This run uses the IHP SG13G2 PDK with a modified .lib file. The gates' delay, capacitance and power values were changed, so the results differ from those of the original IHP SG13G2. The other PDK files (.lef, .gds, wire RC) are unchanged.

--- config.mk ---
export PLATFORM = ihp-sg13g2
export DESIGN_NAME = axi_slave_rd
export DESIGN_NICKNAME = d
export VERILOG_FILES = /design/src/rtl/axi_slave_rd.sv
export SDC_FILE = /design/constraint.sdc
export NUM_CORES = 1
export LEC_CHECK = 0
export ABC_AREA = 0
export BUFFER_PORTS_ARGS = -buffer_cell sg13g2_buf_2
export CAP_MARGIN = 20
export CORE_MARGIN = 20
export CORE_UTILIZATION = 49
export DETAILED_ROUTE_END_ITERATION = 8
export LIB_FILES = /design/modified/sg13g2_stdcell_typ_1p20V_25C.lib
export PLACE_DENSITY = 0.75
export SLEW_MARGIN = 15
export SYNTH_ARGS = -nofsm -noshare
export SYNTH_HDL_FRONTEND = slang
export SYNTH_SLANG_ARGS = --single-unit
--- constraint.sdc ---
create_clock -name clk -period 1.9 [get_ports clk]
set_input_delay 0.285 -clock clk [delete_from_list [all_inputs] [get_ports clk]]
set_output_delay 0.285 -clock clk [all_outputs]
set_load 0.01 [all_outputs]
--- src/rtl/axi_slave_rd.sv ---
// axi_slave_rd: AXI4 read-channel responder in front of a synchronous memory
// with a 1-cycle read latency. It accepts one AR burst at a time, issues one
// memory read per beat and returns the data on R through a 2-entry buffer.
// The buffer absorbs the memory latency while the master applies backpressure.
//
// Ports:
//   clk, rst              clock, asynchronous active-high reset
//   s_axi_ar*             read address channel (slave side)
//   s_axi_r*              read data channel (slave side)
//   mem_rd_en/addr        memory read strobe and word address
//   mem_rd_data           memory data, valid the cycle after mem_rd_en
//   busy                  high while a burst is being served
module axi_slave_rd #(
  parameter int         AXI_WIDTH  = 64,
  parameter logic [2:0] AXI_AXSIZE = 3'b011,
  parameter int         MEM_AW     = 10
) (
  input  logic                 clk,
  input  logic                 rst,
  input  logic [3:0]           s_axi_arid,
  input  logic [29:0]          s_axi_araddr,
  input  logic [7:0]           s_axi_arlen,
  input  logic [2:0]           s_axi_arsize,
  input  logic [1:0]           s_axi_arburst,
  input  logic                 s_axi_arvalid,
  output logic                 s_axi_arready,
  output logic [3:0]           s_axi_rid,
  output logic [AXI_WIDTH-1:0] s_axi_rdata,
  output logic [1:0]           s_axi_rresp,
  output logic                 s_axi_rlast,
  output logic                 s_axi_rvalid,
  input  logic                 s_axi_rready,
  output logic                 mem_rd_en,
  output logic [MEM_AW-1:0]    mem_rd_addr,
  input  logic [AXI_WIDTH-1:0] mem_rd_data,
  output logic                 busy
);

  typedef enum logic {ST_IDLE = 1'b0, ST_RD = 1'b1} state_t;

  state_t              r_state;
  state_t              w_next_state;
  logic                r_arready;
  logic [3:0]          r_id;
  logic [7:0]          r_len;
  logic                r_fixed;
  logic                r_slverr;
  logic [MEM_AW-1:0]   r_addr;
  logic [8:0]          r_issue;
  logic                r_inflight;
  logic [7:0]          r_rx;
  logic [AXI_WIDTH-1:0] r_buf_data [2];
  logic                r_buf_last [2];
  logic                r_wptr;
  logic                r_rptr;
  logic [1:0]          r_cnt;
  logic                w_ar_hs;
  logic                w_pop;
  logic                w_mem_rd_en;
  logic [2:0]          w_occ;
  logic [29:0]         w_word_full;
  logic                w_unused_addr;

  assign w_ar_hs     = s_axi_arvalid & r_arready;
  assign w_pop       = s_axi_rvalid & s_axi_rready;
  // Word address is derived from the supported beat size, not from arsize.
  assign w_word_full = s_axi_araddr >> AXI_AXSIZE;
  assign w_unused_addr = ^w_word_full[29:MEM_AW];
  // Buffer slots committed after this cycle: stored + in flight - leaving now.
  assign w_occ = {1'b0, r_cnt} + {2'b00, r_inflight} - {2'b00, w_pop};

  // State register
  always_ff @(posedge clk or posedge rst) begin
    if (rst) begin
      r_state <= ST_IDLE;
    end else begin
      r_state <= w_next_state;
    end
  end

  // Next-state logic
  always_comb begin
    w_next_state = r_state;
    case (r_state)
      ST_IDLE: begin
        if (w_ar_hs) w_next_state = ST_RD;
        else         w_next_state = ST_IDLE;
      end
      ST_RD: begin
        if (w_pop && s_axi_rlast) w_next_state = ST_IDLE;
        else                      w_next_state = ST_RD;
      end
      default: w_next_state = ST_IDLE;
    endcase
  end

  // Output logic: memory issue while beats remain and the buffer has room
  always_comb begin
    w_mem_rd_en = 1'b0;
    case (r_state)
      ST_RD: begin
        if ((r_issue <= {1'b0, r_len}) && (w_occ < 3'd2)) w_mem_rd_en = 1'b1;
        else                                              w_mem_rd_en = 1'b0;
      end
      default: w_mem_rd_en = 1'b0;
    endcase
  end

  // arready is registered so it rises one edge after reset release and
  // one edge after a burst completes.
  always_ff @(posedge clk or posedge rst) begin
    if (rst) begin
      r_arready <= 1'b0;
    end else begin
      r_arready <= (w_next_state == ST_IDLE);
    end
  end

  // Burst context capture and per-issue address/issue counter
  always_ff @(posedge clk or posedge rst) begin
    if (rst) begin
      r_id       <= 4'd0;
      r_len      <= 8'd0;
      r_fixed    <= 1'b0;
      r_slverr   <= 1'b0;
      r_addr     <= '0;
      r_issue    <= 9'd0;
      r_inflight <= 1'b0;
    end else begin
      r_inflight <= w_mem_rd_en;
      if (w_ar_hs) begin
        r_id     <= s_axi_arid;
        r_len    <= s_axi_arlen;
        r_fixed  <= (s_axi_arburst == 2'b00);
        r_slverr <= (s_axi_arsize != AXI_AXSIZE);
        r_addr   <= w_word_full[MEM_AW-1:0];
        r_issue  <= 9'd0;
      end else if (w_mem_rd_en) begin
        r_issue <= r_issue + 9'd1;
        if (!r_fixed) r_addr <= r_addr + MEM_AW'(1);
      end
    end
  end

  // Two-entry output buffer; the in-flight read lands the cycle after issue
  always_ff @(posedge clk or posedge rst) begin
    if (rst) begin
      for (int i = 0; i < 2; i++) begin
        r_buf_data[i] <= '0;
        r_buf_last[i] <= 1'b0;
      end
      r_wptr <= 1'b0;
      r_rptr <= 1'b0;
      r_cnt  <= 2'd0;
      r_rx   <= 8'd0;
    end else begin
      if (w_ar_hs) begin
        r_rx <= 8'd0;
      end else if (r_inflight) begin
        r_rx <= r_rx + 8'd1;
      end
      if (r_inflight) begin
        r_buf_data[r_wptr] <= mem_rd_data;
        r_buf_last[r_wptr] <= (r_rx == r_len);
        r_wptr             <= ~r_wptr;
      end
      if (w_pop) r_rptr <= ~r_rptr;
      case ({r_inflight, w_pop})
        2'b10:   r_cnt <= r_cnt + 2'd1;
        2'b01:   r_cnt <= r_cnt - 2'd1;
        default: r_cnt <= r_cnt;
      endcase
    end
  end

  assign s_axi_arready = r_arready;
  assign s_axi_rvalid  = (r_cnt != 2'd0);
  assign s_axi_rdata   = r_buf_data[r_rptr];
  // Gate with rvalid so a stale last flag never shows on an empty buffer.
  assign s_axi_rlast   = s_axi_rvalid & r_buf_last[r_rptr];
  assign s_axi_rresp   = r_slverr ? 2'b10 : 2'b00;
  assign s_axi_rid     = r_id;
  assign mem_rd_en     = w_mem_rd_en;
  assign mem_rd_addr   = r_addr;
  assign busy          = (r_state == ST_RD);

endmodule

--- ihp-sg13g2_excerpts/config.mk ---
# From ihp-sg13g2/config.mk (excerpt)
# A value set with ?= is a default, which the design's own settings replace.
export DONT_USE_CELLS += \
sg13g2_lgcp_1 \
sg13g2_sighold \
sg13g2_slgcp_1 \
sg13g2_dfrbp_2
export IO_PLACER_V ?= Metal2
export IO_PLACER_H ?= Metal3
export CORE_MARGIN ?= 17.5
export PLACE_DENSITY ?= 0.65
export MIN_ROUTING_LAYER    ?= Metal2
export MAX_ROUTING_LAYER    ?= Metal5
--- ihp-sg13g2_excerpts/tech.lef ---
# From ihp-sg13g2/lef/sg13g2_tech.lef (excerpt)
LAYER Metal1
  TYPE ROUTING ;
  DIRECTION HORIZONTAL ;
  PITCH 0.42 ;
  WIDTH 0.16 ;
END Metal1
LAYER Metal2
  TYPE ROUTING ;
  DIRECTION VERTICAL ;
  PITCH 0.48 ;
  WIDTH 0.20 ;
END Metal2
LAYER Metal3
  TYPE ROUTING ;
  DIRECTION HORIZONTAL ;
  PITCH 0.42 ;
  WIDTH 0.20 ;
END Metal3
LAYER Metal4
  TYPE ROUTING ;
  DIRECTION VERTICAL ;
  PITCH 0.48 ;
  WIDTH 0.20 ;
END Metal4
LAYER Metal5
  TYPE ROUTING ;
  DIRECTION HORIZONTAL ;
  PITCH 0.42 ;
  WIDTH 0.20 ;
END Metal5
# From ihp-sg13g2/lef/sg13g2_stdcell.lef (excerpt)
SITE CoreSite
  CLASS CORE ;
  SIZE 0.48 BY 3.78 ;
END CoreSite
--- ihp-sg13g2_excerpts/setRC.tcl ---
# From ihp-sg13g2/setRC.tcl (excerpt)
# kohm/um and pF/um, for estimates until the routed wires are extracted.
set_layer_rc -layer Metal2 -resistance 2.53519E-03 -capacitance 1.69121E-04
set_layer_rc -layer Metal3 -resistance 1.54329E-03 -capacitance 1.82832E-04
set_layer_rc -layer Metal4 -resistance 6.31424E-04 -capacitance 1.66454E-04
set_layer_rc -layer Metal5 -resistance 6.84051E-04 -capacitance 8.57431E-05
set_wire_rc -signal -resistance 2.07259E-03 -capacitance 1.73072E-04
set_wire_rc -clock -resistance 2.48603E-03 -capacitance 1.44812E-04
--- ihp-sg13g2_excerpts/modified/cells.lib ---
/* modified .lib (not the original values) */
/* Excerpt of the modified library that the flow read. Cells: for some kinds of gate, the type with
   the most instances after synthesis (run 1). Some cells of the worst setup path after layout (run
   1) are included. Some of that path's arcs have their delay table, with only the index points near
   the path's slews and loads. Where several tables fit an arc's edges, the slowest sets its delay;
   tables that set no delay on this path are left out. The other tables are samples, cut to their
   first index points. Other cells, attributes and tables are omitted. */
/* /design/modified/sg13g2_stdcell_typ_1p20V_25C.lib (modified) */
library (sg13g2_stdcell_typ_1p20V_25C) {
  delay_model : table_lookup;
  capacitive_load_unit (1,pf);
  leakage_power_unit : "1pW";
  time_unit : "1ns";
  voltage_unit : "1V";
  nom_voltage : 1.2;
  power_lut_template (POWER_7x7ds1) {
    variable_1 : input_transition_time;
    variable_2 : total_output_net_capacitance;
  }
  lu_table_template (TIMING_DELAY_7x7ds1) {
    variable_1 : input_net_transition;
    variable_2 : total_output_net_capacitance;
  }
  power_lut_template (passive_POWER_7x1ds1) {
    variable_1 : input_transition_time;
  }
  cell (sg13g2_a21oi_1) {
    area : 9.072;
    cell_leakage_power : 296.495;
    pin (Y) {
      direction : "output";
      function : "!((A1*A2)+B1)";
      timing () {
        related_pin : "A1";
        timing_sense : negative_unate;
        timing_type : combinational;
        cell_rise (TIMING_DELAY_7x7ds1) {
          index_1 ("0.0186, 0.0966, 0.174");
          index_2 ("0.001, 0.0234, 0.039");
          values ( \
            "0.0469102, 0.178703, 0.268736", \
            "0.0726478, 0.211162, 0.301619", \
            "0.0867366, 0.238452, 0.33006" \
          );
        }
      }
    }
    pin (A1) {
      direction : "input";
      capacitance : 0.00210974;
      rise_capacitance : 0.00209014;
      fall_capacitance : 0.00212934;
    }
    pin (A2) {
      direction : "input";
      capacitance : 0.00213464;
      rise_capacitance : 0.00216707;
      fall_capacitance : 0.00210221;
    }
    pin (B1) {
      direction : "input";
      capacitance : 0.0020148;
      rise_capacitance : 0.00206416;
      fall_capacitance : 0.00196545;
    }
  }
  cell (sg13g2_and2_1) {
    area : 9.072;
    cell_leakage_power : 294.485;
    pin (X) {
      direction : "output";
      function : "(A*B)";
      timing () {
        related_pin : "A";
        timing_sense : positive_unate;
        timing_type : combinational;
        cell_rise (TIMING_DELAY_7x7ds1) {
          index_1 ("0.0186, 0.0966");
          index_2 ("0.001, 0.0234, 0.039");
          values ( \
            "0.0437563, 0.0891541, 0.117998", \
            "0.0650016, 0.111042, 0.139836" \
          );
        }
      }
    }
    pin (A) {
      direction : "input";
      capacitance : 0.00223745;
      rise_capacitance : 0.00223905;
      fall_capacitance : 0.00223585;
    }
    pin (B) {
      direction : "input";
      capacitance : 0.00223179;
      rise_capacitance : 0.00227876;
      fall_capacitance : 0.00218481;
    }
  }
  cell (sg13g2_buf_1) {
    area : 7.2576;
    cell_leakage_power : 189.745;
    pin (X) {
      direction : "output";
      function : "A";
      timing () {
        related_pin : "A";
        timing_sense : positive_unate;
        timing_type : combinational;
        cell_rise (TIMING_DELAY_7x7ds1) {
          index_1 ("0.0966, 0.174, 0.3294");
          index_2 ("0.039, 0.0648");
          values ( \
            "0.219877, 0.301747", \
            "0.244351, 0.326358", \
            "0.280652, 0.362289" \
          );
        }
      }
    }
    pin (A) {
      direction : "input";
      capacitance : 0.00192388;
      rise_capacitance : 0.00194882;
      fall_capacitance : 0.00189894;
    }
  }
  cell (sg13g2_buf_2) {
    area : 9.072;
    pin (X) {
      direction : "output";
      function : "A";
      timing () {
        related_pin : "A";
        timing_sense : positive_unate;
        timing_type : combinational;
        cell_rise (TIMING_DELAY_7x7ds1) {
          index_1 ("0.0966, 0.174");
          index_2 ("0.001, 0.0468, 0.078");
          values ( \
            "0.1066, 0.187784, 0.237622", \
            "0.134216, 0.217089, 0.267003" \
          );
        }
        cell_fall (TIMING_DELAY_7x7ds1) {
          index_1 ("0.0186, 0.0966, 0.174");
          index_2 ("0.001, 0.0468");
          values ( \
            "0.0695944, 0.139728", \
            "0.110955, 0.18257", \
            "0.138147, 0.211934" \
          );
        }
      }
    }
    pin (A) {
      direction : "input";
      capacitance : 0.00222637;
      rise_capacitance : 0.00226355;
      fall_capacitance : 0.00218919;
    }
  }
  cell (sg13g2_dfrbpq_1) {
    area : 48.9888;
    cell_leakage_power : 1378.39;
    pin (Q) {
      direction : "output";
      function : "IQ";
      timing () {
        related_pin : "CLK";
        timing_sense : non_unate;
        timing_type : rising_edge;
        cell_rise (TIMING_DELAY_7x7ds1) {
          index_1 ("0.0186, 0.0966, 0.174");
          index_2 ("0.039, 0.0648");
          values ( \
            "0.177464, 0.225617", \
            "0.2031, 0.251013", \
            "0.22021, 0.268115" \
          );
        }
      }
    }
    pin (CLK) {
      direction : "input";
      capacitance : 0.00204956;
      rise_capacitance : 0.00219732;
      fall_capacitance : 0.00187718;
      internal_power () {
        rise_power (passive_POWER_7x1ds1) {
          index_1 ("0.0186, 0.0966, 0.174");
          values ( \
            "0.0107154, 0.0103407, 0.0103663" \
          );
        }
      }
    }
    pin (D) {
      direction : "input";
      capacitance : 0.00105052;
      rise_capacitance : 0.00104305;
      fall_capacitance : 0.00105799;
    }
    pin (RESET_B) {
      direction : "input";
      capacitance : 0.00376413;
      rise_capacitance : 0.00377148;
      fall_capacitance : 0.003758;
    }
    ff (IQ,IQN) {
      clear : "RESET_B'";
      clocked_on : "CLK";
      next_state : "D";
    }
  }
  cell (sg13g2_inv_1) {
    area : 5.4432;
    cell_leakage_power : 134.197;
    pin (Y) {
      direction : "output";
      function : "!(A)";
      timing () {
        related_pin : "A";
        timing_sense : negative_unate;
        timing_type : combinational;
        cell_rise (TIMING_DELAY_7x7ds1) {
          index_1 ("0.0186, 0.0966, 0.174");
          index_2 ("0.001, 0.0234");
          values ( \
            "0.0137783, 0.0568809", \
            "0.0266884, 0.0853439", \
            "0.0331377, 0.10789" \
          );
        }
      }
    }
    pin (A) {
      direction : "input";
      capacitance : 0.00289612;
      rise_capacitance : 0.00294839;
      fall_capacitance : 0.00284387;
    }
  }
  cell (sg13g2_mux2_1) {
    area : 18.144;
    cell_leakage_power : 320.241;
    pin (X) {
      direction : "output";
      function : "(!S*A0)+(S*A1)";
      timing () {
        related_pin : "S";
        timing_sense : negative_unate;
        timing_type : combinational;
        when : "(A0 * !A1)";
        cell_fall (TIMING_DELAY_7x7ds1) {
          index_1 ("0.174, 0.3294");
          index_2 ("0.001, 0.0234");
          values ( \
            "0.21066, 0.282477", \
            "0.243922, 0.315842" \
          );
        }
      }
      internal_power () {
        related_pin : "S";
        rise_power (POWER_7x7ds1) {
          index_1 ("0.0186, 0.0966, 0.174");
          index_2 ("0.001, 0.0234");
          values ( \
            "0.00517376, 0.0053907", \
            "0.0051217, 0.00532764", \
            "0.00510391, 0.0052695" \
          );
        }
      }
    }
    pin (A0) {
      direction : "input";
      capacitance : 0.00264152;
      rise_capacitance : 0.00268186;
      fall_capacitance : 0.00260118;
    }
    pin (A1) {
      direction : "input";
      capacitance : 0.00274038;
      rise_capacitance : 0.00278056;
      fall_capacitance : 0.0027002;
    }
    pin (S) {
      direction : "input";
      capacitance : 0.00479779;
      rise_capacitance : 0.00484176;
      fall_capacitance : 0.00475383;
    }
  }
  cell (sg13g2_nand2_1) {
    area : 7.2576;
    cell_leakage_power : 170.616;
    pin (Y) {
      direction : "output";
      function : "!(A*B)";
      timing () {
        related_pin : "A";
        timing_sense : negative_unate;
        timing_type : combinational;
        cell_rise (TIMING_DELAY_7x7ds1) {
          index_1 ("0.0186, 0.0966");
          index_2 ("0.001, 0.0234");
          values ( \
            "0.01772, 0.067751", \
            "0.0340904, 0.10102" \
          );
        }
      }
      internal_power () {
        related_pin : "B";
        rise_power (POWER_7x7ds1) {
          index_1 ("0.0186, 0.0966");
          index_2 ("0.001, 0.0234");
          values ( \
            "0.0012468, 0.0013411", \
            "0.00114929, 0.00125409" \
          );
        }
      }
    }
    pin (A) {
      direction : "input";
      capacitance : 0.00268391;
      rise_capacitance : 0.00272271;
      fall_capacitance : 0.00264512;
    }
    pin (B) {
      direction : "input";
      capacitance : 0.00276965;
      rise_capacitance : 0.00287931;
      fall_capacitance : 0.00265999;
    }
  }
  cell (sg13g2_nor2_1) {
    area : 7.2576;
    cell_leakage_power : 133.507;
    pin (Y) {
      direction : "output";
      function : "!(A+B)";
      timing () {
        related_pin : "A";
        timing_sense : negative_unate;
        timing_type : combinational;
        cell_rise (TIMING_DELAY_7x7ds1) {
          index_1 ("0.0186, 0.0966");
          index_2 ("0.001, 0.0234, 0.039");
          values ( \
            "0.0427869, 0.176375, 0.26795", \
            "0.0669228, 0.208121, 0.300003" \
          );
        }
      }
    }
    pin (A) {
      direction : "input";
      capacitance : 0.00215888;
      rise_capacitance : 0.00213865;
      fall_capacitance : 0.00217912;
    }
    pin (B) {
      direction : "input";
      capacitance : 0.00207253;
      rise_capacitance : 0.00212487;
      fall_capacitance : 0.00202019;
    }
  }
  cell (sg13g2_o21ai_1) {
    area : 9.072;
    cell_leakage_power : 281.141;
    pin (Y) {
      direction : "output";
      function : "!((A1+A2)*B1)";
      timing () {
        related_pin : "A1";
        timing_sense : negative_unate;
        timing_type : combinational;
        cell_rise (TIMING_DELAY_7x7ds1) {
          index_1 ("0.0186, 0.0966, 0.174");
          index_2 ("0.001, 0.0234");
          values ( \
            "0.0387681, 0.129704", \
            "0.055302, 0.148499", \
            "0.0660527, 0.164584" \
          );
        }
      }
    }
    pin (A1) {
      direction : "input";
      capacitance : 0.00269724;
      rise_capacitance : 0.00277134;
      fall_capacitance : 0.00262314;
    }
    pin (A2) {
      direction : "input";
      capacitance : 0.00267248;
      rise_capacitance : 0.00282203;
      fall_capacitance : 0.00252293;
    }
    pin (B1) {
      direction : "input";
      capacitance : 0.0025677;
      rise_capacitance : 0.0026397;
      fall_capacitance : 0.00249571;
    }
  }
  cell (sg13g2_or4_1) {
    area : 14.5152;
    cell_leakage_power : 202.298;
    pin (X) {
      direction : "output";
      function : "(A+B+C+D)";
      timing () {
        related_pin : "A";
        timing_sense : positive_unate;
        timing_type : combinational;
        cell_rise (TIMING_DELAY_7x7ds1) {
          index_1 ("0.0186, 0.0966, 0.174");
          index_2 ("0.001, 0.0234, 0.039");
          values ( \
            "0.0695765, 0.141307, 0.186817", \
            "0.113949, 0.185522, 0.231048", \
            "0.144611, 0.217456, 0.262816" \
          );
        }
      }
    }
    pin (A) {
      direction : "input";
      capacitance : 0.00219967;
      rise_capacitance : 0.00221087;
      fall_capacitance : 0.00218848;
    }
    pin (B) {
      direction : "input";
      capacitance : 0.00212258;
      rise_capacitance : 0.00215241;
      fall_capacitance : 0.00209275;
    }
    pin (C) {
      direction : "input";
      capacitance : 0.00209473;
      rise_capacitance : 0.00213806;
      fall_capacitance : 0.00205141;
    }
    pin (D) {
      direction : "input";
      capacitance : 0.00202495;
      rise_capacitance : 0.00211358;
      fall_capacitance : 0.00193631;
    }
  }
  cell (sg13g2_tielo) {
    area : 7.2576;
    cell_leakage_power : 90.2429;
    pin (L_LO) {
      direction : "output";
      function : "0";
    }
  }
  cell (sg13g2_xnor2_1) {
    area : 14.5152;
    cell_leakage_power : 506.394;
    pin (Y) {
      direction : "output";
      function : "!(A^B)";
      timing () {
        related_pin : "A";
        timing_sense : non_unate;
        timing_type : combinational;
        cell_rise (TIMING_DELAY_7x7ds1) {
          index_1 ("0.0186, 0.0966, 0.174");
          index_2 ("0.001, 0.0234");
          values ( \
            "0.0407971, 0.139811", \
            "0.0614534, 0.163937", \
            "0.0742854, 0.184775" \
          );
        }
      }
    }
    pin (A) {
      direction : "input";
      capacitance : 0.00567801;
      rise_capacitance : 0.00571153;
      fall_capacitance : 0.00564449;
    }
    pin (B) {
      direction : "input";
      capacitance : 0.00513919;
      rise_capacitance : 0.00516071;
      fall_capacitance : 0.00511768;
    }
  }
}
The following results are with the modified .lib, not the original.
# [The excerpt's cells in the synthesized netlist (run 1)]
[synth_cell_usage] cell_type="mux2_1" n=206 area_um2=3737.7
[synth_cell_usage] cell_type="dfrbpq_1" n=178 area_um2=8720.0
[synth_cell_usage] cell_type="nand2_1" n=34 area_um2=246.8
[synth_cell_usage] cell_type="buf_1" n=26 area_um2=188.7
[synth_cell_usage] cell_type="nor2_1" n=21 area_um2=152.4
[synth_cell_usage] cell_type="inv_1" n=18 area_um2=98.0
[synth_cell_usage] cell_type="xnor2_1" n=16 area_um2=232.2
[synth_cell_usage] cell_type="o21ai_1" n=16 area_um2=145.2
[synth_cell_usage] cell_type="a21oi_1" n=14 area_um2=127.0
[synth_cell_usage] cell_type="buf_2" n=13 area_um2=117.9
[synth_cell_usage] cell_type="and2_1" n=9 area_um2=81.6
[synth_cell_usage] cell_type="or4_1" n=3 area_um2=43.5
[synth_cell_usage] cell_type="tielo" n=1 area_um2=7.3
[synth_cell_usage] cell_type="other types (18)" n=90 area_um2=1086.7
[synth_cell_usage] cell_type="total" n=645 area_um2=14985.0

# [Cell delays on the worst setup path of the routed design (run 1)]
# Extracted parasitics: loads include the wires, and delays are computed at the effective capacitance, not at the whole load.
[layout_launch] path_kind="register to output" launch_clock_arrival_ns=0.3953
[layout_arcs] cell_type="dfrbpq_1" pins="CLK -> Q" edge_in_out="rise -> rise" wire_delay_in_ns=0.0000 in_slew_ns=0.0290 output_load_pF=0.0426 cell_delay_ns=0.1869 out_arrival_ns=0.5822
[layout_arcs] cell_type="buf_2" pins="A -> X" edge_in_out="rise -> rise" wire_delay_in_ns=0.0009 in_slew_ns=0.1191 output_load_pF=0.0400 cell_delay_ns=0.1838 out_arrival_ns=0.7669
[layout_arcs] cell_type="buf_1" pins="A -> X" edge_in_out="rise -> rise" wire_delay_in_ns=0.0006 in_slew_ns=0.1044 output_load_pF=0.0531 cell_delay_ns=0.2663 out_arrival_ns=1.0338
[layout_arcs] cell_type="mux2_1" pins="S -> X" edge_in_out="rise -> fall" wire_delay_in_ns=0.0009 in_slew_ns=0.2518 output_load_pF=0.0100 cell_delay_ns=0.2563 out_arrival_ns=1.2909
[layout_arcs] cell_type="buf_2" pins="A -> X" edge_in_out="fall -> fall" wire_delay_in_ns=0.0002 in_slew_ns=0.0585 output_load_pF=0.0140 cell_delay_ns=0.1108 out_arrival_ns=1.4019
[layout_path_end] t_arrival_ns=1.4021 t_required_ns=1.6150 setup_slack_ns=0.2129

The following results are with the modified .lib, not the original.
==> summary.md, run 1 <==
| Metric | Value |
|---|---|
| GR Layer Usage Metal3 | about an eighth |
| Area leader, netlist | dfrbpq_1 |
| Final worst-path cycle share | 88.8% |
| Final hold vios | 0 |
| First DRT Iteration DRCs | 239 |
| Full die area | roughly 0.046 sq mm |
| Global-route wire length before repair | ~44000 um |
| Share of cells above drive strength 1 | a little over a quarter |
| Root buf cell | buf_8 |
| Antenna Cells | 0 |
| Max-fanout violation count | 1 |
| Post-synth net total | 760 |
| Main synth FF type | dfrbpq_1 |
| Most used routing layer | Metal2 |
| Core ar. | slightly below 0.03 sq mm |
| Worst-margin pin slew | between 0.2 and 0.3 ns |
| Worst-Skew Late Latency | 0.40 ns |
| Crit-path max cell delay | between 0.2 and 0.3 ns |
| Mean post-synth cell area | approximately 23 sq um |
| CP endpoint | s_axi_rdata[59] |
| R2r startpoint | r_len[4] |
| CP Max Fanout | 8 |
| Crit-path leading delay family | buffers and inverters |
| Max-cap violations | 0 |
| Port buffer count | around 180 |
| Setup crit start | r_rptr |
| Status | finished with violations |
| Initial antenna violation count | 0 |
| Die Y | between 200 and 250 um |
| Layout Area Growth over Synthesis | 23.5% |
| All-layer global routing usage | under 10% |
| Max frequency | between 500 and 600 MHz |
| WP depth | 4 |
| CTS tree | done |
| Hold Slack | between 0.06 and 0.07 ns |
| Number of CTS-inserted buffers | a little under 50 |
| Row cnt | between 40 and 50 |
| Metal4 usage | 0% |
| FF+latch count, synth | about 180 |
| WP buf/inv | 3 |
| RSZ-0062 raised after global routing | false |
| WL per Instance | about 31 um |
| Post-Synthesis Cells | roughly 650 |
| Synth cell types | 31 |
| Vias in the first global route | 6159 |
| R2R Setup Slk | roughly 0.63 ns |
| Metal2 usage | about 20% |
| # setup viols final | 0 |
| Share of the synthesized area in the top cell type | 58.2% |
| Reg area | around 0.0087 sq mm |
| Worst Path Arrival | between 1 and 1.5 ns |
| Multi-input gate area | 0.00568 sq mm |
| HPWL after DPL | 22300 um |
| Failing checks | max-fanout violations |
| Most frequent CP cell | buf_2 |
| H-Tree Level Count | 5 |
| Slew Viols, Final | 0 |
| Final wirelength | ~28000 um |
| Total negative setup slack | 0 ns |
| Final Critical Period | 1.69 ns |
| Die X-Extent | roughly 210 um |
| Area contributors post-synth | dfrbpq_1, mux2_1, nand2_1 |
| Via density | approximately 6.0 |
| Leak | 1460 nW |
| Cell Pwr Density | 781 mW/mm^2 |
| CTS max path bufs | 3 |
| Placer Congestion | approximately 0.56 |
| Yosys warning count | 1 |
| Most frequent cell after synthesis | mux2_1 |
| Initial Util | 50.6% |
| Slowest stage cell, crit path | buf_1 |
| Ports | 200 |
| Top post-synthesis cells by count | mux2_1, dfrbpq_1, nand2_1 |
| CP Capture Type | output pin |
| Final ANT Viol Nets | 0 |
| CP startpoint kind | flop |
| Fillers | ~1400 |
| Sequential area share after synthesis | between 50 and 60% |
| Worst clock skew | 0.00823 ns |
| First-pass iteration count of the detailed router | 4 |
| R2R cell count | 8 |
| Reg2reg end | mem_rd_addr[9] |
| Largest net degree at the start of global routing | 17 |
| Routed vias | ~5600 |
| Overflow after GRT | 0 |
| DRC | 0 |
| Hold depth | 3 |
| CP required | ~1.6 ns |
| Slew margin rel. | approximately 88% |
| Hold crit path type | in2reg |
| Setup CP Type | reg2out |
| N_taps | 0 |
| Crit-path cells | buf_2, buf_1, mux2_1, buf_2 |
| Peak supply drop | roughly 7.3 mV |
| Clock Sink Count | between 150 and 200 |
| Clock-pin transition on the worst setup and hold timing paths | roughly 0.030 ns |
| Post-Syn Area | ~0.015 sq mm |
| Final nets | approximately 1000 |
## report_power, final
part           switching, mW  internal (mW)
Clock                  0.998           1.50
Sequential             0.734           7.33
Combinational           2.10           1.79
Total                   3.83           10.6
## tightest hold or removal path, delay by kind of cell
kind	cells	cell delay [ns]
AOI/OAI and AO/OA	1	0.05
buffers and inverters	1	0.06
and+or+nand+nor	1	0.03
## placed cells by master (no fill, tap or decap), types with 18 or more instances in the layout
cell type and n:
buf_2 196, nor2_1 21, mux2_1 206, dfrbpq_1 178, inv_1 18, nand2_1 34
buf_8 33, buf_1 77
## worst min-delay path by stage
stage,from,slack (ns),endpoint
final,s_axi_araddr[4],0.06,mem_rd_addr[1]
after global routing,s_axi_araddr[9],0.02,mem_rd_addr[6]
after CTS,s_axi_arlen[6],0.004,r_len[6]
after detailed placement,r_issue[8],0.18,r_issue[8]
after global placement,r_issue[8],0.17,r_issue[8]
after floorplan,r_issue[8],0.17,r_issue[8]
## per-layer routing
| layer | routed length (um) | part of all wire, % |
|---|---|---|
| Metal2 | 15600 | 55 |
| Metal5 | 0 | 0 |
| Metal3 | 12600 | 44 |
| Metal4 | 312 | 1.1 |
## metrics by stage
stage | util, % | cell area (sq um) | cells | setup WS [ns] | power [mW]
after floorplan | - | 15000 | 645 | 0.0437 | 10.5
final | 62.4 | 18500 | 929 | 0.213 | 14.5
after CTS | 62.0 | 18400 | 921 | 0.110 | 14.6
after detailed placement | 56.4 | 16700 | 855 | 0.490 | 12.0
after global placement | 56.4 | 16700 | 855 | 0.519 | 11.8
after global routing | 62.4 | 18500 | 929 | 0.0641 | 15.3
## flip-flops by register name, summed over array words and instances, names as in the netlist, 2 cells and up
register / count
r_cnt: 2
r_len: 8
r_buf_data: 128
s_axi_rid: 4
r_buf_last: 2
mem_rd_addr: 10
r_rx: 8
r_issue: 9
## cells by family (layout without fill, tap and decap cells)
kind of cell / count (synthesis) / count (layout) / share of synthesized area (%)
xor gates and xnor gates: 30 / 30 / 2.91
buffers and inverters: 66 / 350 / 3.87
DFF: 178 / 178 / 58.2
AOI/OAI and AO/OA: 43 / 43 / 2.95
and+or+nand+nor: 121 / 121 / 7.08
muxes: 206 / 206 / 24.9
other: 1 / 1 / 0.0484
## final cells by class
cell class	count	share of cell area, %
clock buffers	63	8.81
tie cells	1	0.0392
repair buffers	269	12.8
inverters	18	0.529
multi-input cells	400	30.7
flip-flops and latches	178	47.1
## what timing repair did
| item | in CTS | in global routing |
|---|---|---|
| hold buffers | 3 | 7 |
| endpoints found under the hold margin | 3 | 7 |
| setup buffers | 0 | 1 |
| resized for setup | 0 | 1 |
| endpoints found under the setup margin | 0 | 2 |
No activity file was read; power rests on OpenSTA's default activity.
==> inputs of run 2 (changes only) <==
--- a/config.mk
+++ b/config.mk
@@ -9,10 +9,10 @@
 export BUFFER_PORTS_ARGS = -buffer_cell sg13g2_buf_2
 export CAP_MARGIN = 20
 export CORE_MARGIN = 20
-export CORE_UTILIZATION = 49
+export CORE_UTILIZATION = 59
 export DETAILED_ROUTE_END_ITERATION = 8
 export LIB_FILES = /design/modified/sg13g2_stdcell_typ_1p20V_25C.lib
-export PLACE_DENSITY = 0.75
+export PLACE_DENSITY = 0.85
 export SLEW_MARGIN = 15
 export SYNTH_ARGS = -nofsm -noshare
 export SYNTH_HDL_FRONTEND = slang
==> constraint.sdc (replaced) <==
create_clock -name clk -period 2.2 [get_ports clk]
set_input_delay 0.33 -clock clk [delete_from_list [all_inputs] [get_ports clk]]
set_output_delay 0.33 -clock clk [all_outputs]
set_load 0.1 [all_outputs]
The following results are with the modified .lib, not the original.
==> summary.md, run 2 (synthesis gave the netlist of run 1 again) <==
| Metric | Value |
|---|---|
| Worst Path Arrival | 1.59 ns (+0.19 ns) |
| Worst-margin pin slew | 0.292 ns (+0.00197 ns) |
| Total negative setup slack | 0 ns (unchanged) |
| Non-Filler Instances | 915 (-1.5%) |
| Biggest register | r_buf_data |
| CTS tree | done |
| Overflow after GRT | 0 (unchanged) |
| Port buffer count | 178 (unchanged) |
| Clock Sink Count | 178 (unchanged) |
| Status | finished with violations |
| Largest net degree at the start of global routing | 17 (unchanged) |
| First-pass iteration count of the detailed router | 4 (unchanged) |
| R2R Setup Slk | 0.71 ns (+0.08 ns) |
| CTS max path bufs | 3 (unchanged) |
| Initial antenna violation count | 0 (unchanged) |
| Ports | 200 (unchanged) |
| Final Critical Period | around 1.9 ns |
| WL Metal2 | 16500 um (+6.0%) |
| Post-cts resize count | 0 (unchanged) |
| Final ANT Viol Nets | 0 (unchanged) |
| Initial Util | 60.9% (+10 points) |
| Setup CP Type | reg2out |
| All-layer global routing usage | 9.59% (+1.4 points) |
| R2r startpoint | r_len[5] |
| # setup viols final | 0 (unchanged) |
| Fillers | 981 (-27%) |
| Die Y | 199 um (-7.2%) |
| Post-CTS setup buffers | 0 (unchanged) |
| Failing checks | max-fanout violations |
| Placer Congestion | 0.513 (-8.9%) |
| Slew margin rel. | 88.4% (about the same) |
| Clock-pin transition on the worst setup and hold timing paths | 0.03 ns (about the same) |
| CP Capture Type | output pin |
| Reg area | 0.00872 sq mm (unchanged) |
| Reg2reg end | r_issue[1] |
| Most frequent cells in the layout | mux2_1, buf_2, dfrbpq_1 |
| Max frequency | around 520 MHz |
| WL per Instance | 31.3 um (+2.3%) |
| R2R cell count | 9 (+1) |
| CP startpoint kind | flop |
| Final wirelength | 28700 um (+0.78%) |
| Full die area | 0.0397 sq mm (-14%) |
| Setup crit start | r_rptr |
| Antenna Cells | 0 (unchanged) |
| Number of flip-flops in the largest register | 128 (unchanged) |
| Max-fanout violation count | 1 (unchanged) |
| Final hold vios | 0 (unchanged) |
| Number of CTS-inserted buffers | 49 (unchanged) |
| DRC | 0 (unchanged) |
| H-Tree Level Count | 5 (unchanged) |
| CP Max Fanout | 8 (unchanged) |
| Hold Startpoint | s_axi_araddr[6] |
| Dpl cells | 852 (-0.35%) |
| Slew Viols, Final | 0 (unchanged) |
| Die X-Extent | 199 um (-7.2%) |
| Worst clock skew | 0.00738 ns (-0.000847 ns) |
| CP endpoint | s_axi_rdata[28] |
| Worst-Skew Late Latency | 0.40 ns (about the same) |
| Via density | 6.13 (+2.1%) |
| Row cnt | 41 (-8.9%) |
| Share of cells above drive strength 1 | 26.8% (+0.081 points) |
| Most common cell after layout, fill and taps aside | mux2_1 |
| Routed vias | 5610 (+0.56%) |
| CP required | 1.87 ns (+0.25 ns) |
| Metal3 routed WL | 11700 um (-6.4%) |
| First DRT Iteration DRCs | 321 (+34%) |
| Multi-input gate area | 0.00568 sq mm (unchanged) |
| HPWL after DPL | 22100 um (-0.55%) |
| Max-cap violations | 0 (unchanged) |
| Metal4 wire length | 369 um (+18%) |
| Hold crit path type | in2reg |
| Layout Area Growth over Synthesis | 22.2% |
| Root buf cell | buf_8 |
| Final nets | 1018 (-1.4%) |
| Final worst-path cycle share | 87.3% |
| Vias in the first global route | 6093 (-1.1%) |
| Core ar. | 0.0246 sq mm (-17%) |
| N_taps | 0 (unchanged) |
| CTS Hold Bufs | 0 (-3) |
| RSZ-0062 raised after global routing | false |
| Global-route wire length before repair | 43700 um (about the same) |
==> run 2: changes by cell type in the layout (fill, tap and decap cells not counted), sizes merged <==
cell,change
buf,-4
dlygate4sd3,-10
==> run 2: worst min-delay path by stage <==
stage,slack [ns],depth (start not counted),to
after CTS,0.04,3,mem_rd_addr[3]
after global placement,0.17,2,r_issue[8]
after floorplan,0.17,2,r_issue[8]
after detailed placement,0.18,2,r_buf_last[1]
after global routing,0.03,3,mem_rd_addr[0]
final,0.06,3,mem_rd_addr[3]
==> run 2: layout make-up <==
cell class,instances,share of cell area (%)
Tie cell,1,0.0396
Timing Repair Buffer,255,11.9
Sequential cell,178,47.6
Inverter,18,0.535
Clock buffer,63,8.91
Multi-Input combinational cell,400,31.0
==> run 2: metal layers <==
layer	vias up	GRT usage, %	share of wire, %
Metal5	-	0	0.10
Metal4	5	0	1.3
Metal3	84	14.0	41
Metal2	2598	25.7	58
Metal1	2923	-	-
==> run 2: critical path, stage by stage (launching register included) <==
cell,delay (ns)
dfrbpq_1,0.15
buf_1,0.22
buf_1,0.32
mux2_1,0.26
buf_2,0.23
==> run 2: stage by stage <==
step	setup WS, ns	instance area, sq um	hold slack (ns)	utilization, %
after floorplan	0.299	15000	0.166	-
after global placement	0.738	16700	0.173	67.7
after detailed placement	0.723	16700	0.178	67.7
after CTS	0.259	18300	0.0398	74.4
after global routing	0.173	18300	0.0286	74.4
final	0.280	18300	0.0572	74.4
Power of run 2 is left out: the tool's default activity adds up to more than one toggle a clock period on the data nets, which glitch-free logic cannot reach.
